This run uses the IHP SG13G2 PDK with a modified .lib file. The gates' delay, capacitance and power values were changed, so the results differ from those of the original IHP SG13G2. The other PDK files (.lef, .gds, wire RC) are unchanged.

==> config.mk <==
export PLATFORM = ihp-sg13g2
export DESIGN_NAME = uart_tx_feeder
export DESIGN_NICKNAME = d
export VERILOG_FILES = /design/src/rtl/uart_tx_feeder.sv
export SDC_FILE = /design/constraint.sdc
export NUM_CORES = 1
export LEC_CHECK = 0
export BUFFER_PORTS_ARGS = -buffer_cell sg13g2_buf_2
export CAP_MARGIN = 10
export CORE_ASPECT_RATIO = 1.1
export CORE_MARGIN = 22
export CORE_UTILIZATION = 50
export DETAILED_ROUTE_END_ITERATION = 6
export LIB_FILES = /design/modified/sg13g2_stdcell_typ_1p20V_25C.lib
export PLACE_DENSITY = 0.76
export SETUP_SLACK_MARGIN = 0.15
export SYNTH_ARGS = -nofsm -noshare
export SYNTH_HDL_FRONTEND = slang
export SYNTH_SLANG_ARGS = --single-unit
==> constraint.sdc <==
create_clock -name clk -period 1.7 [get_ports clk]
set_input_delay 0.085 -clock clk [delete_from_list [all_inputs] [get_ports clk]]
set_output_delay 0.085 -clock clk [all_outputs]
set_load 0.02 [all_outputs]
==> src/rtl/uart_tx_feeder.sv <==
// Byte FIFO and write handshake that feeds uart_transmitter.
// Isolates the host from baud timing and abandons bytes the transmitter never acknowledges.
module uart_tx_feeder #(
  parameter int unsigned DEPTH       = 16,
  parameter int unsigned ADDR_W      = 4,
  parameter int unsigned ACK_TIMEOUT = 4096
) (
  input  logic              clk,
  input  logic              reset,
  input  logic [7:0]        wr_data,
  input  logic              wr_en,
  input  logic              tx_go,
  input  logic              clr_err,
  input  logic              Tx_BUSY,
  output logic [7:0]        Tx_DATA,
  output logic              Tx_WR,
  output logic              full,
  output logic              empty,
  output logic [ADDR_W:0]   count,
  output logic              overflow,
  output logic              timeout_err
);

  localparam int unsigned TW = $clog2(ACK_TIMEOUT) + 1;

  typedef enum logic [1:0] {IDLE, LOAD, REQ, WAIT_DONE} state_t;

  state_t            state, state_next;
  logic [7:0]        mem [DEPTH];
  logic [ADDR_W-1:0] wr_ptr, rd_ptr;
  logic [TW-1:0]     tmo_cnt;
  logic [ADDR_W:0]   count_next;
  logic              push, pop, load, tmo_hit, tmo_fire, wr_next;

  assign push    = wr_en && !full;
  assign tmo_hit = (tmo_cnt == TW'(ACK_TIMEOUT - 1));

  always_ff @(posedge clk or negedge reset) begin
    if (!reset) state <= IDLE;
    else        state <= state_next;
  end

  always_comb begin
    state_next = state;
    case (state)
      IDLE:      if (tx_go && !empty && !Tx_BUSY) state_next = LOAD;
      LOAD:      state_next = REQ;
      REQ: begin
        if (Tx_BUSY)      state_next = WAIT_DONE;
        else if (tmo_hit) state_next = IDLE;
      end
      WAIT_DONE: if (!Tx_BUSY) state_next = IDLE;
      default:   state_next = IDLE;
    endcase
  end

  always_comb begin
    load     = (state == LOAD);
    pop      = (state == REQ) && (Tx_BUSY || tmo_hit);
    tmo_fire = (state == REQ) && !Tx_BUSY && tmo_hit;
    wr_next  = (state_next == REQ);
  end

  always_ff @(posedge clk or negedge reset) begin
    if (!reset) begin
      Tx_WR   <= 1'b0;
      Tx_DATA <= '0;
      tmo_cnt <= '0;
    end else begin
      Tx_WR <= wr_next;
      if (load) begin
        Tx_DATA <= mem[rd_ptr];
        tmo_cnt <= '0;
      end else if (state == REQ) begin
        tmo_cnt <= tmo_cnt + TW'(1);
      end
    end
  end

  // Storage carries no reset; validity is tracked solely by the pointers and count.
  always_ff @(posedge clk) begin
    if (push) mem[wr_ptr] <= wr_data;
  end

  always_comb begin
    count_next = count;
    if (push && !pop)      count_next = count + (ADDR_W+1)'(1);
    else if (!push && pop) count_next = count - (ADDR_W+1)'(1);
  end

  always_ff @(posedge clk or negedge reset) begin
    if (!reset) begin
      wr_ptr <= '0;
      rd_ptr <= '0;
      count  <= '0;
      full   <= 1'b0;
      empty  <= 1'b1;
    end else begin
      if (push) wr_ptr <= wr_ptr + ADDR_W'(1);
      if (pop)  rd_ptr <= rd_ptr + ADDR_W'(1);
      count <= count_next;
      full  <= (count_next == (ADDR_W+1)'(DEPTH));
      empty <= (count_next == '0);
    end
  end

  // A fresh error event in the clearing cycle keeps its flag set.
  always_ff @(posedge clk or negedge reset) begin
    if (!reset) begin
      overflow    <= 1'b0;
      timeout_err <= 1'b0;
    end else begin
      if (wr_en && full) overflow <= 1'b1;
      else if (clr_err)  overflow <= 1'b0;
      if (tmo_fire)      timeout_err <= 1'b1;
      else if (clr_err)  timeout_err <= 1'b0;
    end
  end

endmodule

==> ihp-sg13g2_excerpts/config.mk <==
# Some lines of ihp-sg13g2/config.mk
# A value set with ?= is a default, which the design's own settings replace.
export DONT_USE_CELLS += \
sg13g2_lgcp_1 \
sg13g2_sighold \
sg13g2_slgcp_1 \
sg13g2_dfrbp_2
export MIN_ROUTING_LAYER    ?= Metal2
export MAX_ROUTING_LAYER    ?= Metal5
==> ihp-sg13g2_excerpts/tech.lef <==
# Some lines of ihp-sg13g2/lef/sg13g2_tech.lef
LAYER Metal1
  TYPE ROUTING ;
  DIRECTION HORIZONTAL ;
  PITCH 0.42 ;
  WIDTH 0.16 ;
END Metal1
LAYER Metal2
  TYPE ROUTING ;
  DIRECTION VERTICAL ;
  PITCH 0.48 ;
  WIDTH 0.20 ;
END Metal2
LAYER Metal3
  TYPE ROUTING ;
  DIRECTION HORIZONTAL ;
  PITCH 0.42 ;
  WIDTH 0.20 ;
END Metal3
LAYER Metal4
  TYPE ROUTING ;
  DIRECTION VERTICAL ;
  PITCH 0.48 ;
  WIDTH 0.20 ;
END Metal4
LAYER Metal5
  TYPE ROUTING ;
  DIRECTION HORIZONTAL ;
  PITCH 0.42 ;
  WIDTH 0.20 ;
END Metal5
# Some lines of ihp-sg13g2/lef/sg13g2_stdcell.lef
SITE CoreSite
  CLASS CORE ;
  SIZE 0.48 BY 3.78 ;
END CoreSite
==> ihp-sg13g2_excerpts/setRC.tcl <==
# Some lines of ihp-sg13g2/setRC.tcl
# kohm/um and pF/um, for estimates until the routed wires are extracted.
set_layer_rc -layer Metal2 -resistance 2.53519E-03 -capacitance 1.69121E-04
set_layer_rc -layer Metal3 -resistance 1.54329E-03 -capacitance 1.82832E-04
set_layer_rc -layer Metal4 -resistance 6.31424E-04 -capacitance 1.66454E-04
set_layer_rc -layer Metal5 -resistance 6.84051E-04 -capacitance 8.57431E-05
set_wire_rc -signal -resistance 2.07259E-03 -capacitance 1.73072E-04
set_wire_rc -clock -resistance 2.48603E-03 -capacitance 1.44812E-04
==> ihp-sg13g2_excerpts/modified/cells.lib <==
/* modified .lib: these are not the original PDK's values */
/* Excerpt of the modified library that the flow read. It holds, for a selection of cell families,
   the type with the most total area after synthesis of the first run. It also covers part of the
   worst setup path after layout of the first run. Delay tables are given for some arcs of that
   path, cut to the rows and columns near its slews and loads. Of an arc's conditions, only those
   that set its delay on the path are kept. The other tables are samples, cut to their first index
   points. Everything else is left out. */
/* /design/modified/sg13g2_stdcell_typ_1p20V_25C.lib (modified) */
library (sg13g2_stdcell_typ_1p20V_25C) {
  delay_model : table_lookup;
  capacitive_load_unit (1,pf);
  leakage_power_unit : "1pW";
  time_unit : "1ns";
  voltage_unit : "1V";
  nom_voltage : 1.2;
  power_lut_template (POWER_7x7ds1) {
    variable_1 : input_transition_time;
    variable_2 : total_output_net_capacitance;
  }
  lu_table_template (TIMING_DELAY_7x7ds1) {
    variable_1 : input_net_transition;
    variable_2 : total_output_net_capacitance;
  }
  power_lut_template (passive_POWER_7x1ds1) {
    variable_1 : input_transition_time;
  }
  cell (sg13g2_a22oi_1) {
    area : 10.8486;
    cell_leakage_power : 118.035;
    pin (Y) {
      direction : "output";
      function : "!((A1*A2)+(B1*B2))";
      timing () {
        related_pin : "A1";
        timing_sense : negative_unate;
        timing_type : combinational;
        cell_rise (TIMING_DELAY_7x7ds1) {
          index_1 ("0.0186, 0.0966");
          index_2 ("0.001, 0.0234");
          values ( \
            "0.0486678, 0.166995", \
            "0.0738252, 0.19697" \
          );
        }
      }
    }
    pin (A1) {
      direction : "input";
      capacitance : 0.00409677;
      rise_capacitance : 0.00406635;
      fall_capacitance : 0.00412718;
    }
    pin (A2) {
      direction : "input";
      capacitance : 0.00408631;
      rise_capacitance : 0.00415412;
      fall_capacitance : 0.00401852;
    }
    pin (B1) {
      direction : "input";
      capacitance : 0.00400999;
      rise_capacitance : 0.00419107;
      fall_capacitance : 0.00382892;
    }
    pin (B2) {
      direction : "input";
      capacitance : 0.00398031;
      rise_capacitance : 0.004064;
      fall_capacitance : 0.00389664;
    }
  }
  cell (sg13g2_and2_1) {
    area : 9.072;
    cell_leakage_power : 183.021;
    pin (X) {
      direction : "output";
      function : "(A*B)";
    }
    pin (A) {
      direction : "input";
      capacitance : 0.00269511;
      rise_capacitance : 0.00269703;
      fall_capacitance : 0.00269318;
    }
    pin (B) {
      direction : "input";
      capacitance : 0.00268829;
      rise_capacitance : 0.00274487;
      fall_capacitance : 0.0026317;
    }
  }
  cell (sg13g2_and3_2) {
    area : 12.7008;
    pin (X) {
      direction : "output";
      function : "(A*B*C)";
      timing () {
        related_pin : "B";
        timing_sense : positive_unate;
        timing_type : combinational;
        cell_rise (TIMING_DELAY_7x7ds1) {
          index_1 ("0.0966, 0.174, 0.3294");
          index_2 ("0.001, 0.0468");
          values ( \
            "0.133618, 0.21135", \
            "0.156147, 0.235159", \
            "0.191403, 0.273505" \
          );
        }
      }
    }
    pin (A) {
      direction : "input";
      capacitance : 0.00270773;
      rise_capacitance : 0.00270377;
      fall_capacitance : 0.00271168;
    }
    pin (B) {
      direction : "input";
      capacitance : 0.0026754;
      rise_capacitance : 0.00272508;
      fall_capacitance : 0.00262572;
    }
    pin (C) {
      direction : "input";
      capacitance : 0.00267951;
      rise_capacitance : 0.00274112;
      fall_capacitance : 0.0026179;
    }
  }
  cell (sg13g2_buf_1) {
    area : 7.2576;
    cell_leakage_power : 107.007;
    pin (X) {
      direction : "output";
      function : "A";
      internal_power () {
        related_pin : "A";
        rise_power (POWER_7x7ds1) {
          index_1 ("0.0186, 0.0966");
          index_2 ("0.001, 0.0234");
          values ( \
            "0.00925736, 0.00992156", \
            "0.00881774, 0.00936216" \
          );
        }
      }
    }
    pin (A) {
      direction : "input";
      capacitance : 0.00237656;
      rise_capacitance : 0.00240737;
      fall_capacitance : 0.00234575;
    }
  }
  cell (sg13g2_buf_2) {
    area : 9.072;
    pin (X) {
      direction : "output";
      function : "A";
      timing () {
        related_pin : "A";
        timing_sense : positive_unate;
        timing_type : combinational;
        cell_rise (TIMING_DELAY_7x7ds1) {
          index_1 ("0.0186, 0.0966");
          index_2 ("0.001, 0.0468");
          values ( \
            "0.0622358, 0.140084", \
            "0.103794, 0.182843" \
          );
        }
      }
    }
    pin (A) {
      direction : "input";
      capacitance : 0.00275022;
      rise_capacitance : 0.00279615;
      fall_capacitance : 0.0027043;
    }
  }
  cell (sg13g2_dfrbpq_1) {
    area : 48.9888;
    cell_leakage_power : 469.675;
    pin (Q) {
      direction : "output";
      function : "IQ";
      timing () {
        related_pin : "CLK";
        timing_sense : non_unate;
        timing_type : rising_edge;
        cell_rise (TIMING_DELAY_7x7ds1) {
          index_1 ("0.0186, 0.0966");
          index_2 ("0.0234, 0.039, 0.0648");
          values ( \
            "0.234849, 0.280764, 0.356947", \
            "0.275284, 0.321322, 0.397125" \
          );
        }
      }
    }
    pin (CLK) {
      direction : "input";
      capacitance : 0.00390525;
      rise_capacitance : 0.00418678;
      fall_capacitance : 0.00357679;
      internal_power () {
        rise_power (passive_POWER_7x1ds1) {
          index_1 ("0.0186, 0.0966");
          values ( \
            "0.0110468, 0.0106605" \
          );
        }
      }
    }
    pin (D) {
      direction : "input";
      capacitance : 0.00200166;
      rise_capacitance : 0.00198744;
      fall_capacitance : 0.00201591;
    }
    pin (RESET_B) {
      direction : "input";
      capacitance : 0.00717219;
      rise_capacitance : 0.00718619;
      fall_capacitance : 0.00716052;
    }
    ff (IQ,IQN) {
      clear : "RESET_B'";
      clocked_on : "CLK";
      next_state : "D";
    }
  }
  cell (sg13g2_inv_1) {
    area : 5.4432;
    cell_leakage_power : 61.1131;
    pin (Y) {
      direction : "output";
      function : "!(A)";
      timing () {
        related_pin : "A";
        timing_sense : negative_unate;
        timing_type : combinational;
        cell_rise (TIMING_DELAY_7x7ds1) {
          index_1 ("0.0186, 0.0966");
          index_2 ("0.001, 0.0234, 0.039");
          values ( \
            "0.0168631, 0.0696155, 0.105072", \
            "0.0326634, 0.104451, 0.14132" \
          );
        }
      }
    }
    pin (A) {
      direction : "input";
      capacitance : 0.00401443;
      rise_capacitance : 0.00408688;
      fall_capacitance : 0.00394199;
    }
  }
  cell (sg13g2_mux2_1) {
    area : 18.144;
    cell_leakage_power : 293.143;
    pin (X) {
      direction : "output";
      function : "(!S*A0)+(S*A1)";
      timing () {
        related_pin : "A0";
        timing_sense : positive_unate;
        timing_type : combinational;
        cell_rise (TIMING_DELAY_7x7ds1) {
          index_1 ("0.0186, 0.0966");
          index_2 ("0.001, 0.0234");
          values ( \
            "0.107312, 0.203237", \
            "0.155551, 0.251927" \
          );
        }
      }
      internal_power () {
        related_pin : "S";
        rise_power (POWER_7x7ds1) {
          index_1 ("0.0186, 0.0966, 0.174");
          index_2 ("0.001, 0.0234, 0.039");
          values ( \
            "0.010166, 0.0105923, 0.0106231", \
            "0.0100637, 0.0104683, 0.0105337", \
            "0.0100287, 0.0103541, 0.0104231" \
          );
        }
      }
    }
    pin (A0) {
      direction : "input";
      capacitance : 0.00400399;
      rise_capacitance : 0.00406513;
      fall_capacitance : 0.00394284;
    }
    pin (A1) {
      direction : "input";
      capacitance : 0.00415384;
      rise_capacitance : 0.00421474;
      fall_capacitance : 0.00409294;
    }
    pin (S) {
      direction : "input";
      capacitance : 0.00727245;
      rise_capacitance : 0.00733909;
      fall_capacitance : 0.0072058;
    }
  }
  cell (sg13g2_nand2_1) {
    area : 7.2576;
    cell_leakage_power : 93.4324;
    pin (Y) {
      direction : "output";
      function : "!(A*B)";
    }
    pin (A) {
      direction : "input";
      capacitance : 0.00343426;
      rise_capacitance : 0.00348389;
      fall_capacitance : 0.00338462;
    }
    pin (B) {
      direction : "input";
      capacitance : 0.00354396;
      rise_capacitance : 0.00368428;
      fall_capacitance : 0.00340364;
    }
  }
  cell (sg13g2_nand3_1) {
    area : 9.072;
    pin (Y) {
      direction : "output";
      function : "!(A*B*C)";
      timing () {
        related_pin : "C";
        timing_sense : negative_unate;
        timing_type : combinational;
        cell_fall (TIMING_DELAY_7x7ds1) {
          index_1 ("0.0966, 0.174");
          index_2 ("0.001, 0.0234");
          values ( \
            "0.0770904, 0.2081", \
            "0.0928968, 0.23267" \
          );
        }
      }
    }
    pin (A) {
      direction : "input";
      capacitance : 0.00342693;
      rise_capacitance : 0.00346973;
      fall_capacitance : 0.00338412;
    }
    pin (B) {
      direction : "input";
      capacitance : 0.00358129;
      rise_capacitance : 0.00370674;
      fall_capacitance : 0.00345584;
    }
    pin (C) {
      direction : "input";
      capacitance : 0.00354521;
      rise_capacitance : 0.0036893;
      fall_capacitance : 0.00340113;
    }
  }
  cell (sg13g2_nor2_1) {
    area : 7.2576;
    cell_leakage_power : 102.825;
    pin (Y) {
      direction : "output";
      function : "!(A+B)";
      timing () {
        related_pin : "A";
        timing_sense : negative_unate;
        timing_type : combinational;
        cell_rise (TIMING_DELAY_7x7ds1) {
          index_1 ("0.0186, 0.0966, 0.174");
          index_2 ("0.001, 0.0234");
          values ( \
            "0.039431, 0.162542", \
            "0.061674, 0.191798", \
            "0.0737599, 0.217324" \
          );
        }
      }
    }
    pin (A) {
      direction : "input";
      capacitance : 0.00301027;
      rise_capacitance : 0.00298206;
      fall_capacitance : 0.00303849;
    }
    pin (B) {
      direction : "input";
      capacitance : 0.00288987;
      rise_capacitance : 0.00296284;
      fall_capacitance : 0.00281689;
    }
  }
  cell (sg13g2_o21ai_1) {
    area : 9.072;
    cell_leakage_power : 144.37;
    pin (Y) {
      direction : "output";
      function : "!((A1+A2)*B1)";
      timing () {
        related_pin : "A1";
        timing_sense : negative_unate;
        timing_type : combinational;
        cell_rise (TIMING_DELAY_7x7ds1) {
          index_1 ("0.0186, 0.0966, 0.174");
          index_2 ("0.001, 0.0234");
          values ( \
            "0.0608258, 0.203501", \
            "0.086767, 0.232989", \
            "0.103634, 0.258226" \
          );
        }
      }
    }
    pin (A1) {
      direction : "input";
      capacitance : 0.00404586;
      rise_capacitance : 0.00415702;
      fall_capacitance : 0.0039347;
    }
    pin (A2) {
      direction : "input";
      capacitance : 0.00400872;
      rise_capacitance : 0.00423305;
      fall_capacitance : 0.00378439;
    }
    pin (B1) {
      direction : "input";
      capacitance : 0.00385156;
      rise_capacitance : 0.00395954;
      fall_capacitance : 0.00374357;
    }
  }
  cell (sg13g2_or2_1) {
    area : 9.072;
    cell_leakage_power : 112.597;
    pin (X) {
      direction : "output";
      function : "(A+B)";
      timing () {
        related_pin : "A";
        timing_sense : positive_unate;
        timing_type : combinational;
        cell_rise (TIMING_DELAY_7x7ds1) {
          index_1 ("0.0186, 0.0966");
          index_2 ("0.001, 0.0234, 0.039");
          values ( \
            "0.0518574, 0.112554, 0.152512", \
            "0.086048, 0.147226, 0.187233" \
          );
        }
      }
    }
    pin (A) {
      direction : "input";
      capacitance : 0.00357969;
      rise_capacitance : 0.00356599;
      fall_capacitance : 0.00359338;
    }
    pin (B) {
      direction : "input";
      capacitance : 0.00333082;
      rise_capacitance : 0.00340599;
      fall_capacitance : 0.00325564;
    }
  }
  cell (sg13g2_tiehi) {
    area : 7.2576;
    cell_leakage_power : 92.9058;
    pin (L_HI) {
      direction : "output";
      function : "1";
    }
  }
  cell (sg13g2_xnor2_1) {
    area : 14.5152;
    cell_leakage_power : 181.133;
    pin (Y) {
      direction : "output";
      function : "!(A^B)";
      timing () {
        related_pin : "B";
        timing_sense : positive_unate;
        timing_type : combinational;
        when : "A";
        cell_fall (TIMING_DELAY_7x7ds1) {
          index_1 ("0.0966, 0.174, 0.3294");
          index_2 ("0.001, 0.0234");
          values ( \
            "0.159056, 0.30236", \
            "0.190864, 0.335939", \
            "0.236469, 0.385581" \
          );
        }
      }
    }
    pin (A) {
      direction : "input";
      capacitance : 0.00843268;
      rise_capacitance : 0.00848247;
      fall_capacitance : 0.0083829;
    }
    pin (B) {
      direction : "input";
      capacitance : 0.00763247;
      rise_capacitance : 0.00766441;
      fall_capacitance : 0.00760052;
    }
  }
}
(results with the modified .lib)
### Use of the excerpt's cells after synthesis of the first run

Cells by type:

| cell type | count | total area (um^2) |
|---|---|---|
| dfrbpq_1 | 169 | 8,279.1 |
| mux2_1 | 146 | 2,649.0 |
| buf_1 | 42 | 304.8 |
| nand2_1 | 33 | 239.5 |
| o21ai_1 | 20 | 181.4 |
| nor2_1 | 20 | 145.2 |
| xnor2_1 | 10 | 145.2 |
| a22oi_1 | 13 | 141.0 |
| nand3_1 | 14 | 127.0 |
| buf_2 | 13 | 117.9 |
| inv_1 | 13 | 70.8 |
| and2_1 | 7 | 63.5 |
| or2_1 | 2 | 18.1 |
| and3_2 | 1 | 12.7 |
| tiehi | 1 | 7.3 |
| other types (17) | 89 | 1,870.6 |
| all cells | 593 | 14,373.2 |

### Cell delays on the worst setup path of the routed design of the first run

Extracted parasitics: loads include the wires, and delays are computed at the effective capacitance, not at the whole load.

| launch | value |
|---|---|
| kind | register to register |
| clock arrival at the launching flip-flop | 0.4241 ns |

Arc by arc:

| cell type | arc | transitions | wire delay to the input (ns) | input transition (ns) | fanout | load (pF) | arc delay (ns) | output arrival (ns) |
|---|---|---|---|---|---|---|---|---|
| dfrbpq_1 | CLK -> Q | rise -> rise | 0.0000 | 0.0313 | 5 | 0.0243 | 0.2440 | 0.6682 |
| and3_2 | B -> X | rise -> rise | 0.0003 | 0.1110 | 4 | 0.0196 | 0.1692 | 0.8376 |
| nand4_1 | B -> Y | rise -> fall | 0.0004 | 0.0560 | 2 | 0.0104 | 0.1485 | 0.9866 |
| o21ai_1 | A1 -> Y | fall -> rise | 0.0000 | 0.1466 | 1 | 0.0037 | 0.1157 | 1.1023 |
| buf_2 | A -> X | rise -> rise | 0.0000 | 0.0754 | 6 | 0.0299 | 0.1417 | 1.2440 |
| buf_1 | A -> X | rise -> rise | 0.0007 | 0.0790 | 4 | 0.0252 | 0.1624 | 1.4071 |
| nand3_1 | C -> Y | rise -> fall | 0.0002 | 0.1208 | 1 | 0.0090 | 0.1298 | 1.5372 |
| xnor2_1 | B -> Y | fall -> fall | 0.0001 | 0.1034 | 1 | 0.0059 | 0.1930 | 1.7302 |

| at the end point | value |
|---|---|
| arrival time | 1.7302 ns |
| required time | 1.9721 ns |
| setup slack | 0.2419 ns |

(results with the modified .lib)
==> results of run 1 <==
[state kept, by name, indices dropped and copies added, names as in the netlist]
signal	count
wr_ptr	4
mem	128
empty	1
Tx_DATA	8
state	2
overflow	1
timeout_err	1
tmo_cnt	13
rd_ptr	4
full	1
count	5
Tx_WR	1
[where the power goes]
group	internal, mW	switching, mW	total, mW
Combinational	2.97	1.84	4.80
Clock	4.55	1.48	6.03
Sequential	7.78	0.895	8.67
Total	15.3	4.21	19.5
[metal layers]
metal   share of wire [%]  track usage, %  up-vias
Metal5              0.079               0        -
Metal4                1.9               0        6
Metal3                 42           10.84      101
Metal2                 56           19.02     2316
Metal1                  -               -     2629
[cell usage in the layout, fill, tap and decap left out, types with 3 or more instances in the layout]
master	count
dfrbpq_1	168
a21oi_1	8
nor2_1	20
nor2b_1	3
nand3b_1	4
and2_1	7
nand2_1	33
buf_16	16
nor4_1	3
buf_2	55
mux4_1	32
buf_1	41
buf_4	4
nand3_1	14
buf_8	37
inv_1	22
mux2_1	146
nand4_1	5
tiehi	128
nor3_1	10
a22oi_1	13
o21ai_1	20
xnor2_1	10
dlygate4sd3_1	11
nand2b_1	5
[cells by family (layout without fill, tap and decap cells)]
| kind of cell | count (synthesis) | count (layout) | share of synthesized area [%] |
|---|---|---|---|
| flip-flops | 169 | 169 | 57.60 |
| multiplexers | 178 | 178 | 26.91 |
| AO/OA/AOI/OAI | 45 | 45 | 3.089 |
| buffers and inverters | 75 | 186 | 4.267 |
| AND/OR/NAND/NOR | 113 | 113 | 6.867 |
| XOR/XNOR | 12 | 12 | 1.212 |
| other | 1 | 128 | 0.05049 |
[final cells by class]
| cell class | count | area (µm²) | share of cell area (%) |
|---|---|---|---|
| tie | 128 | 929.0 | 5.326 |
| clock buffer | 49 | 1504 | 8.623 |
| multi-input combinational | 348 | 5481 | 31.42 |
| inverter | 13 | 70.76 | 0.4057 |
| clock inverter | 9 | 48.99 | 0.2808 |
| sequential | 169 | 8281 | 47.47 |
| timing repair buffer | 115 | 1129 | 6.470 |
[critical path, cell delays in order, from the launching register on]
cell      delay, ps
dfrbpq_1        240
and3_2          170
nand4_1         150
o21ai_1         120
buf_2           140
buf_1           160
nand3_1         130
xnor2_1         190
[per-stage QoR]
step | utilization [%] | worst slack [ps] | area, µm² | hold WS, ps
finish | 62.20 | 241.9 | 17440 | 149.7
floorplan | - | 254.4 | 15300 | 187.8
global placement | 55.79 | 172.6 | 15650 | 300.7
CTS | 61.97 | 159.3 | 17380 | 124.5
detailed placement | 55.79 | 165.8 | 15650 | 302.6
global route | 62.20 | 140.8 | 17440 | 145.2
[what timing repair did]
item,CTS,global route
hold buffers,11,0
resized for setup,0,5
setup buffers,0,5
setup endpoints to repair,0,52
hold endpoints to repair,23,0
[how the worst max path moves through the flow]
stage	cells after the start	slack [ps]	endpoint
after CTS	6	160	empty
after floorplan	6	250	Tx_DATA[0]
after global routing	7	140	rd_ptr[3]
after global placement	5	170	Tx_DATA[2]
final	7	240	rd_ptr[2]
after detailed placement	5	170	Tx_DATA[0]
==> results.cfg, run 1 <==
[finish]
drive_gt1_share_pct = 14.08
area.growth.synth_to_final_pct = 21.36
fin_cells = 831
diodes = 0
n_fill_cell = 1301
final_nets = 838

[min_path]
min_path_cells = 3
holdCritStartpoint = wr_data[7]
min_to = mem[14][7]
hold_class = input pin to flop

[sta]
post-route-period-util_pct = 85.77
fmax_ghz = 0.6858
grt_setup_unrepaired = no
setup_viol = 0
tns_ps = 0
max_slew.worst_pin.slew_ps = 403.9
drv_slew = 0
fin_skew_ps = 6.295
min_period_ps = 1458
slew_headroom_pct = 83.89
drv_fanout = 1
hold_viol = 0

[clock_network]
clkLatencyLatePin_ps = 430
cts.clk_slew.worst_paths_ps = 30
h-tree-depth = 5
numCtsBuffers = 49
clock-sinks = 169
clock-root-buffer = buf_8
cts_tree = built
cts_buffer_depth = 3

[routing]
drt-total-wl_um = 23910
wl_metal2_um = 13320
drtPass1Iterations = 4
metal3_length_um = 10110
drtIter0Drc = 202
drcViolationCount = 0
metal4RoutedLength_um = 463
wl_per_cell_um = 28.77
vias = 5052
drtAntennaViolNets = 0
viasPerCell = 6.079

[setup_path]
rrSetupSlack_ps = 240
r2r-end = rd_ptr[2]
r2r-start = tmo_cnt[0]
cp-start-kind = flop
cp-end-kind = flop
critPathRequiredTime_ps = 1970
cp-startpoint = tmo_cnt[0]
critPathMaxFanout = 6
crit_type = flop to flop
arrival_ps = 1730
r2r_cells = 7

[floorplan]
start_util_pct = 51.26
die_w_um = 205.7
num_tap_cells = 0
core-area_um2 = 28040
die_area_um2 = 45620
io-pin-count = 32
fp.dieH_um = 221.8
num_rows = 46

[global_route]
grt_pass1_wl_um = 37740
grt_pass1_vias = 5401
overflow = 0
grt_max_degree = 17
grt_use_total_pct = 7.225
antenna_found_initial = 0

[power]
powerDensity_nw_per_um2 = 1118
leakagePower_nw = 1146
ir_drop_uv = 8902
power.total_mw = 19.51

[yosys]
synth_area_um2 = 14370
avgSynthCellArea_um2 = 24.24
ys_types = 32
yosys-top-cells-count = 169 x dfrbpq_1, 146 x mux2_1, 42 x buf_1, 33 x nand2_1, 32 x mux4_1
synthTopCellsByArea = dfrbpq_1 58%, mux2_1 18%, mux4_1 8.5%
synth_cells = 593
yosysSeqAreaShare_pct = 57.60
ys_seq_elements = 169
synth.top_cell.area_share_pct = 57.60
yosys.area.top_type = dfrbpq_1
synthFlopType = dfrbpq_1
ys_warn_count = 1
synth.most_common_cell = dfrbpq_1

[run_status]
outcome = complete, but fails checks
violations = fanout limit

[placed_design]
portBuffers = 31
place_inst = 757
dp.final_hpwl_um = 17390
gp_congestion = 0.4917

[job]
cap_violations = 0
(Power assumes the default switching activity.)
==> run 2, diff against run 1 <==
- GPL_TIMING_DRIVEN: default -> 0
- PLACE_DENSITY: 0.76 -> 0.79
- clock period: 1.7 -> 1.2 ns (I/O delays scaled with it)
(results with the modified .lib)
==> run 2 against run 1 <==
The run ends with fanout limit, setup timing unresolved; worst hold slack got worse by 110 ps; global-route usage is 1.6 points higher; register-to-register slack lost 550 ps; die area stayed put; via count is 12% higher; cell count up 8.1%; cell area is 11% higher; sequential cell count unchanged; critical endpoint is now count[1].
==> results.cfg, run 2 (synthesis results as in run 1) <==
[run_status]
outcome = complete, but fails checks
violations = fanout limit, setup timing

[finish]
largest-register = mem
diodes = 0
largestRegisters = mem (128), tmo_cnt (13), Tx_DATA (8)
fin_util_pct = 69.03
n_fill_cell = 1108
fin_cells = 898
final_cell_mix = 157 x dfrbpq_1, 141 x mux2_1, 128 x tiehi
area.growth.synth_to_final_pct = 34.69
drive_gt1_share_pct = 23.39
final_common_cell = dfrbpq_1
finalInstanceArea_um2 = 19360
largest_register_ffs = 128
final_nets = 904

[power]
ir_drop_uv = 22050
net-switching-power_mw = 6.850
combPwrFrac_pct = 32.7
leakagePower_nw = 1021
clock_power_share_pct = 28.0
p_int_mw = 23.99
seqPwrFrac_pct = 39.3
powerDensity_nw_per_um2 = 1593
switching_share_pct = 22.21

[setup_path]
max_stage_delay_ps = 200
rrSetupSlack_ps = -310
crit_type = flop to flop
r2r_cells = 10
arrival_ps = 1790
crit_family = buffers and inverters
r2r-start = tmo_cnt[6]
critPathRequiredTime_ps = 1490
critPathMostFrequentCell = buf_8
cp-end-kind = flop
r2r-end = count[1]
cp-start-kind = flop
worst-path-buf-inv = 4
critPathMaxFanout = 4
cp_cell_sequence = buf_8 -> nand4_1 -> or2_1 -> o21ai_1 -> buf_8 -> buf_16 -> buf_1 -> and2_1 -> mux2_1 -> xor2_1
slowest_stage = dfrbpq_2

[clock_network]
cts.clk_slew.worst_paths_ps = 30
h-tree-depth = 5
cts_buffer_depth = 3
clock-root-buffer = buf_8
clock-sinks = 169
cts_tree = built
numCtsBuffers = 49
clkLatencyLatePin_ps = 440

[floorplan]
start_util_pct = 51.26
fp.dieH_um = 221.8
die_w_um = 205.7
num_tap_cells = 0
core-area_um2 = 28040
io-pin-count = 32
num_rows = 46
die_area_um2 = 45620

[min_path]
holdCritStartpoint = wr_data[0]
min_to = mem[2][0]
hold_class = input pin to flop
min_path_cells = 2

[global_route]
grt_pass1_vias = 5979
grt_use_total_pct = 8.795
grt_max_degree = 17
metal4_usage_pct = 0.2939
grt-busiest-layer = Metal2
grtUsagemetal2_pct = 23.51
grt_pass1_wl_um = 44800
overflow = 0
use_metal3_pct = 12.68
antenna_found_initial = 0

[routing]
viasPerCell = 6.306
drt-total-wl_um = 30100
drtAntennaViolNets = 0
vias = 5663
drtIter0Drc = 377
drcViolationCount = 0
wl_per_cell_um = 33.52
drtPass1Iterations = 5

[placed_design]
portBuffers = 23
place_inst = 773
gp_congestion = 0.4889
dp.final_hpwl_um = 19920
placed_area_um2 = 16210
dp_slack_ps = -1575

[sta]
max_slew.worst_pin.slew_ps = 376.9
grt_setup_unrepaired = yes
layout_setup_ws_ps = -308.4
drv_fanout = 1
hold_viol = 0
drv_slew = 0
min_period_ps = 1508
slew_headroom_pct = 84.97
fin_skew_ps = 10.22
setup_viol = 73
tns_ps = -5918
post-route-period-util_pct = 125.7
fmax_ghz = 0.6629

[job]
cap_violations = 0
run 2: cell count changes in the layout (fill, tap and decap cells not counted), sizes merged:
| cell | previous run | this run |
|---|---|---|
| buf | 153 | 224 |
| dlygate4sd3 | 11 | 7 |
run 2: routing by layer:
| metal | up-vias | wire [µm] |
|---|---|---|
| Metal3 | 188 | 12030 |
| Metal4 | 7 | 1385 |
| Metal5 | - | 26 |
| Metal1 | 2767 | - |
| Metal2 | 2701 | 16650 |
run 2: how the worst max path moves through the flow:
stage                start         end  slack, ps  cells past startpoint
6_report        tmo_cnt[6]    count[1]       -310                     10
5_1_grt        tmo_cnt[10]    count[1]       -390                      9
4_1_cts          rd_ptr[0]  Tx_DATA[2]       -300                      8
3_5_place_dp     rd_ptr[0]  Tx_DATA[2]      -1580                      8
3_3_place_gp    tmo_cnt[2]       empty       -290                      7
2_1_floorplan   tmo_cnt[3]       empty       -160                      8
run 2: power by group through the flow:
stage / clock network (mW) / registers (mW) / logic, mW
global route: 8.95 / 12.3 / 10.5
global placement: 0 / 12.0 / 7.36
CTS: 8.65 / 12.1 / 9.60
floorplan: 0 / 11.9 / 6.06
detailed placement: 0 / 12.2 / 7.83
finish: 8.65 / 12.1 / 10.1
run 2: area by class of cell:
cell class	count	area, µm²	share of cell area, %
multi-input combinational	348	5655	29.21
inverter	13	83.46	0.4311
clock buffer	50	1511	7.807
clock inverter	9	48.99	0.2530
timing repair buffer	119	1716	8.866
buffer	62	1114	5.754
tie	128	929.0	4.799
sequential	169	8301	42.88
run 2: worst reg2reg max path, stage by stage, from the launching register on:
cell	delay, ps
dfrbpq_2	200
buf_8	80
nand4_1	140
or2_1	130
o21ai_1	120
buf_8	130
buf_16	80
buf_1	80
and2_1	90
mux2_1	160
xor2_1	160
run 2: through the flow:
stage,power [mW],hold slack (ps)
after floorplan,17.99,162.8
after global placement,19.35,278.8
after detailed placement,19.98,290.2
after CTS,30.34,22.20
after global routing,31.75,38.24
final,30.85,35.15
run 2: repair_timing:
item | 4_1_cts | 5_1_grt
endpoints found under the setup margin | 163 | 163
hold endpoints to repair | 10 | 0
resized for setup | 103 | 35
hold buffers | 7 | 0
setup buffers | 49 | 10
pin swaps | 27 | 28
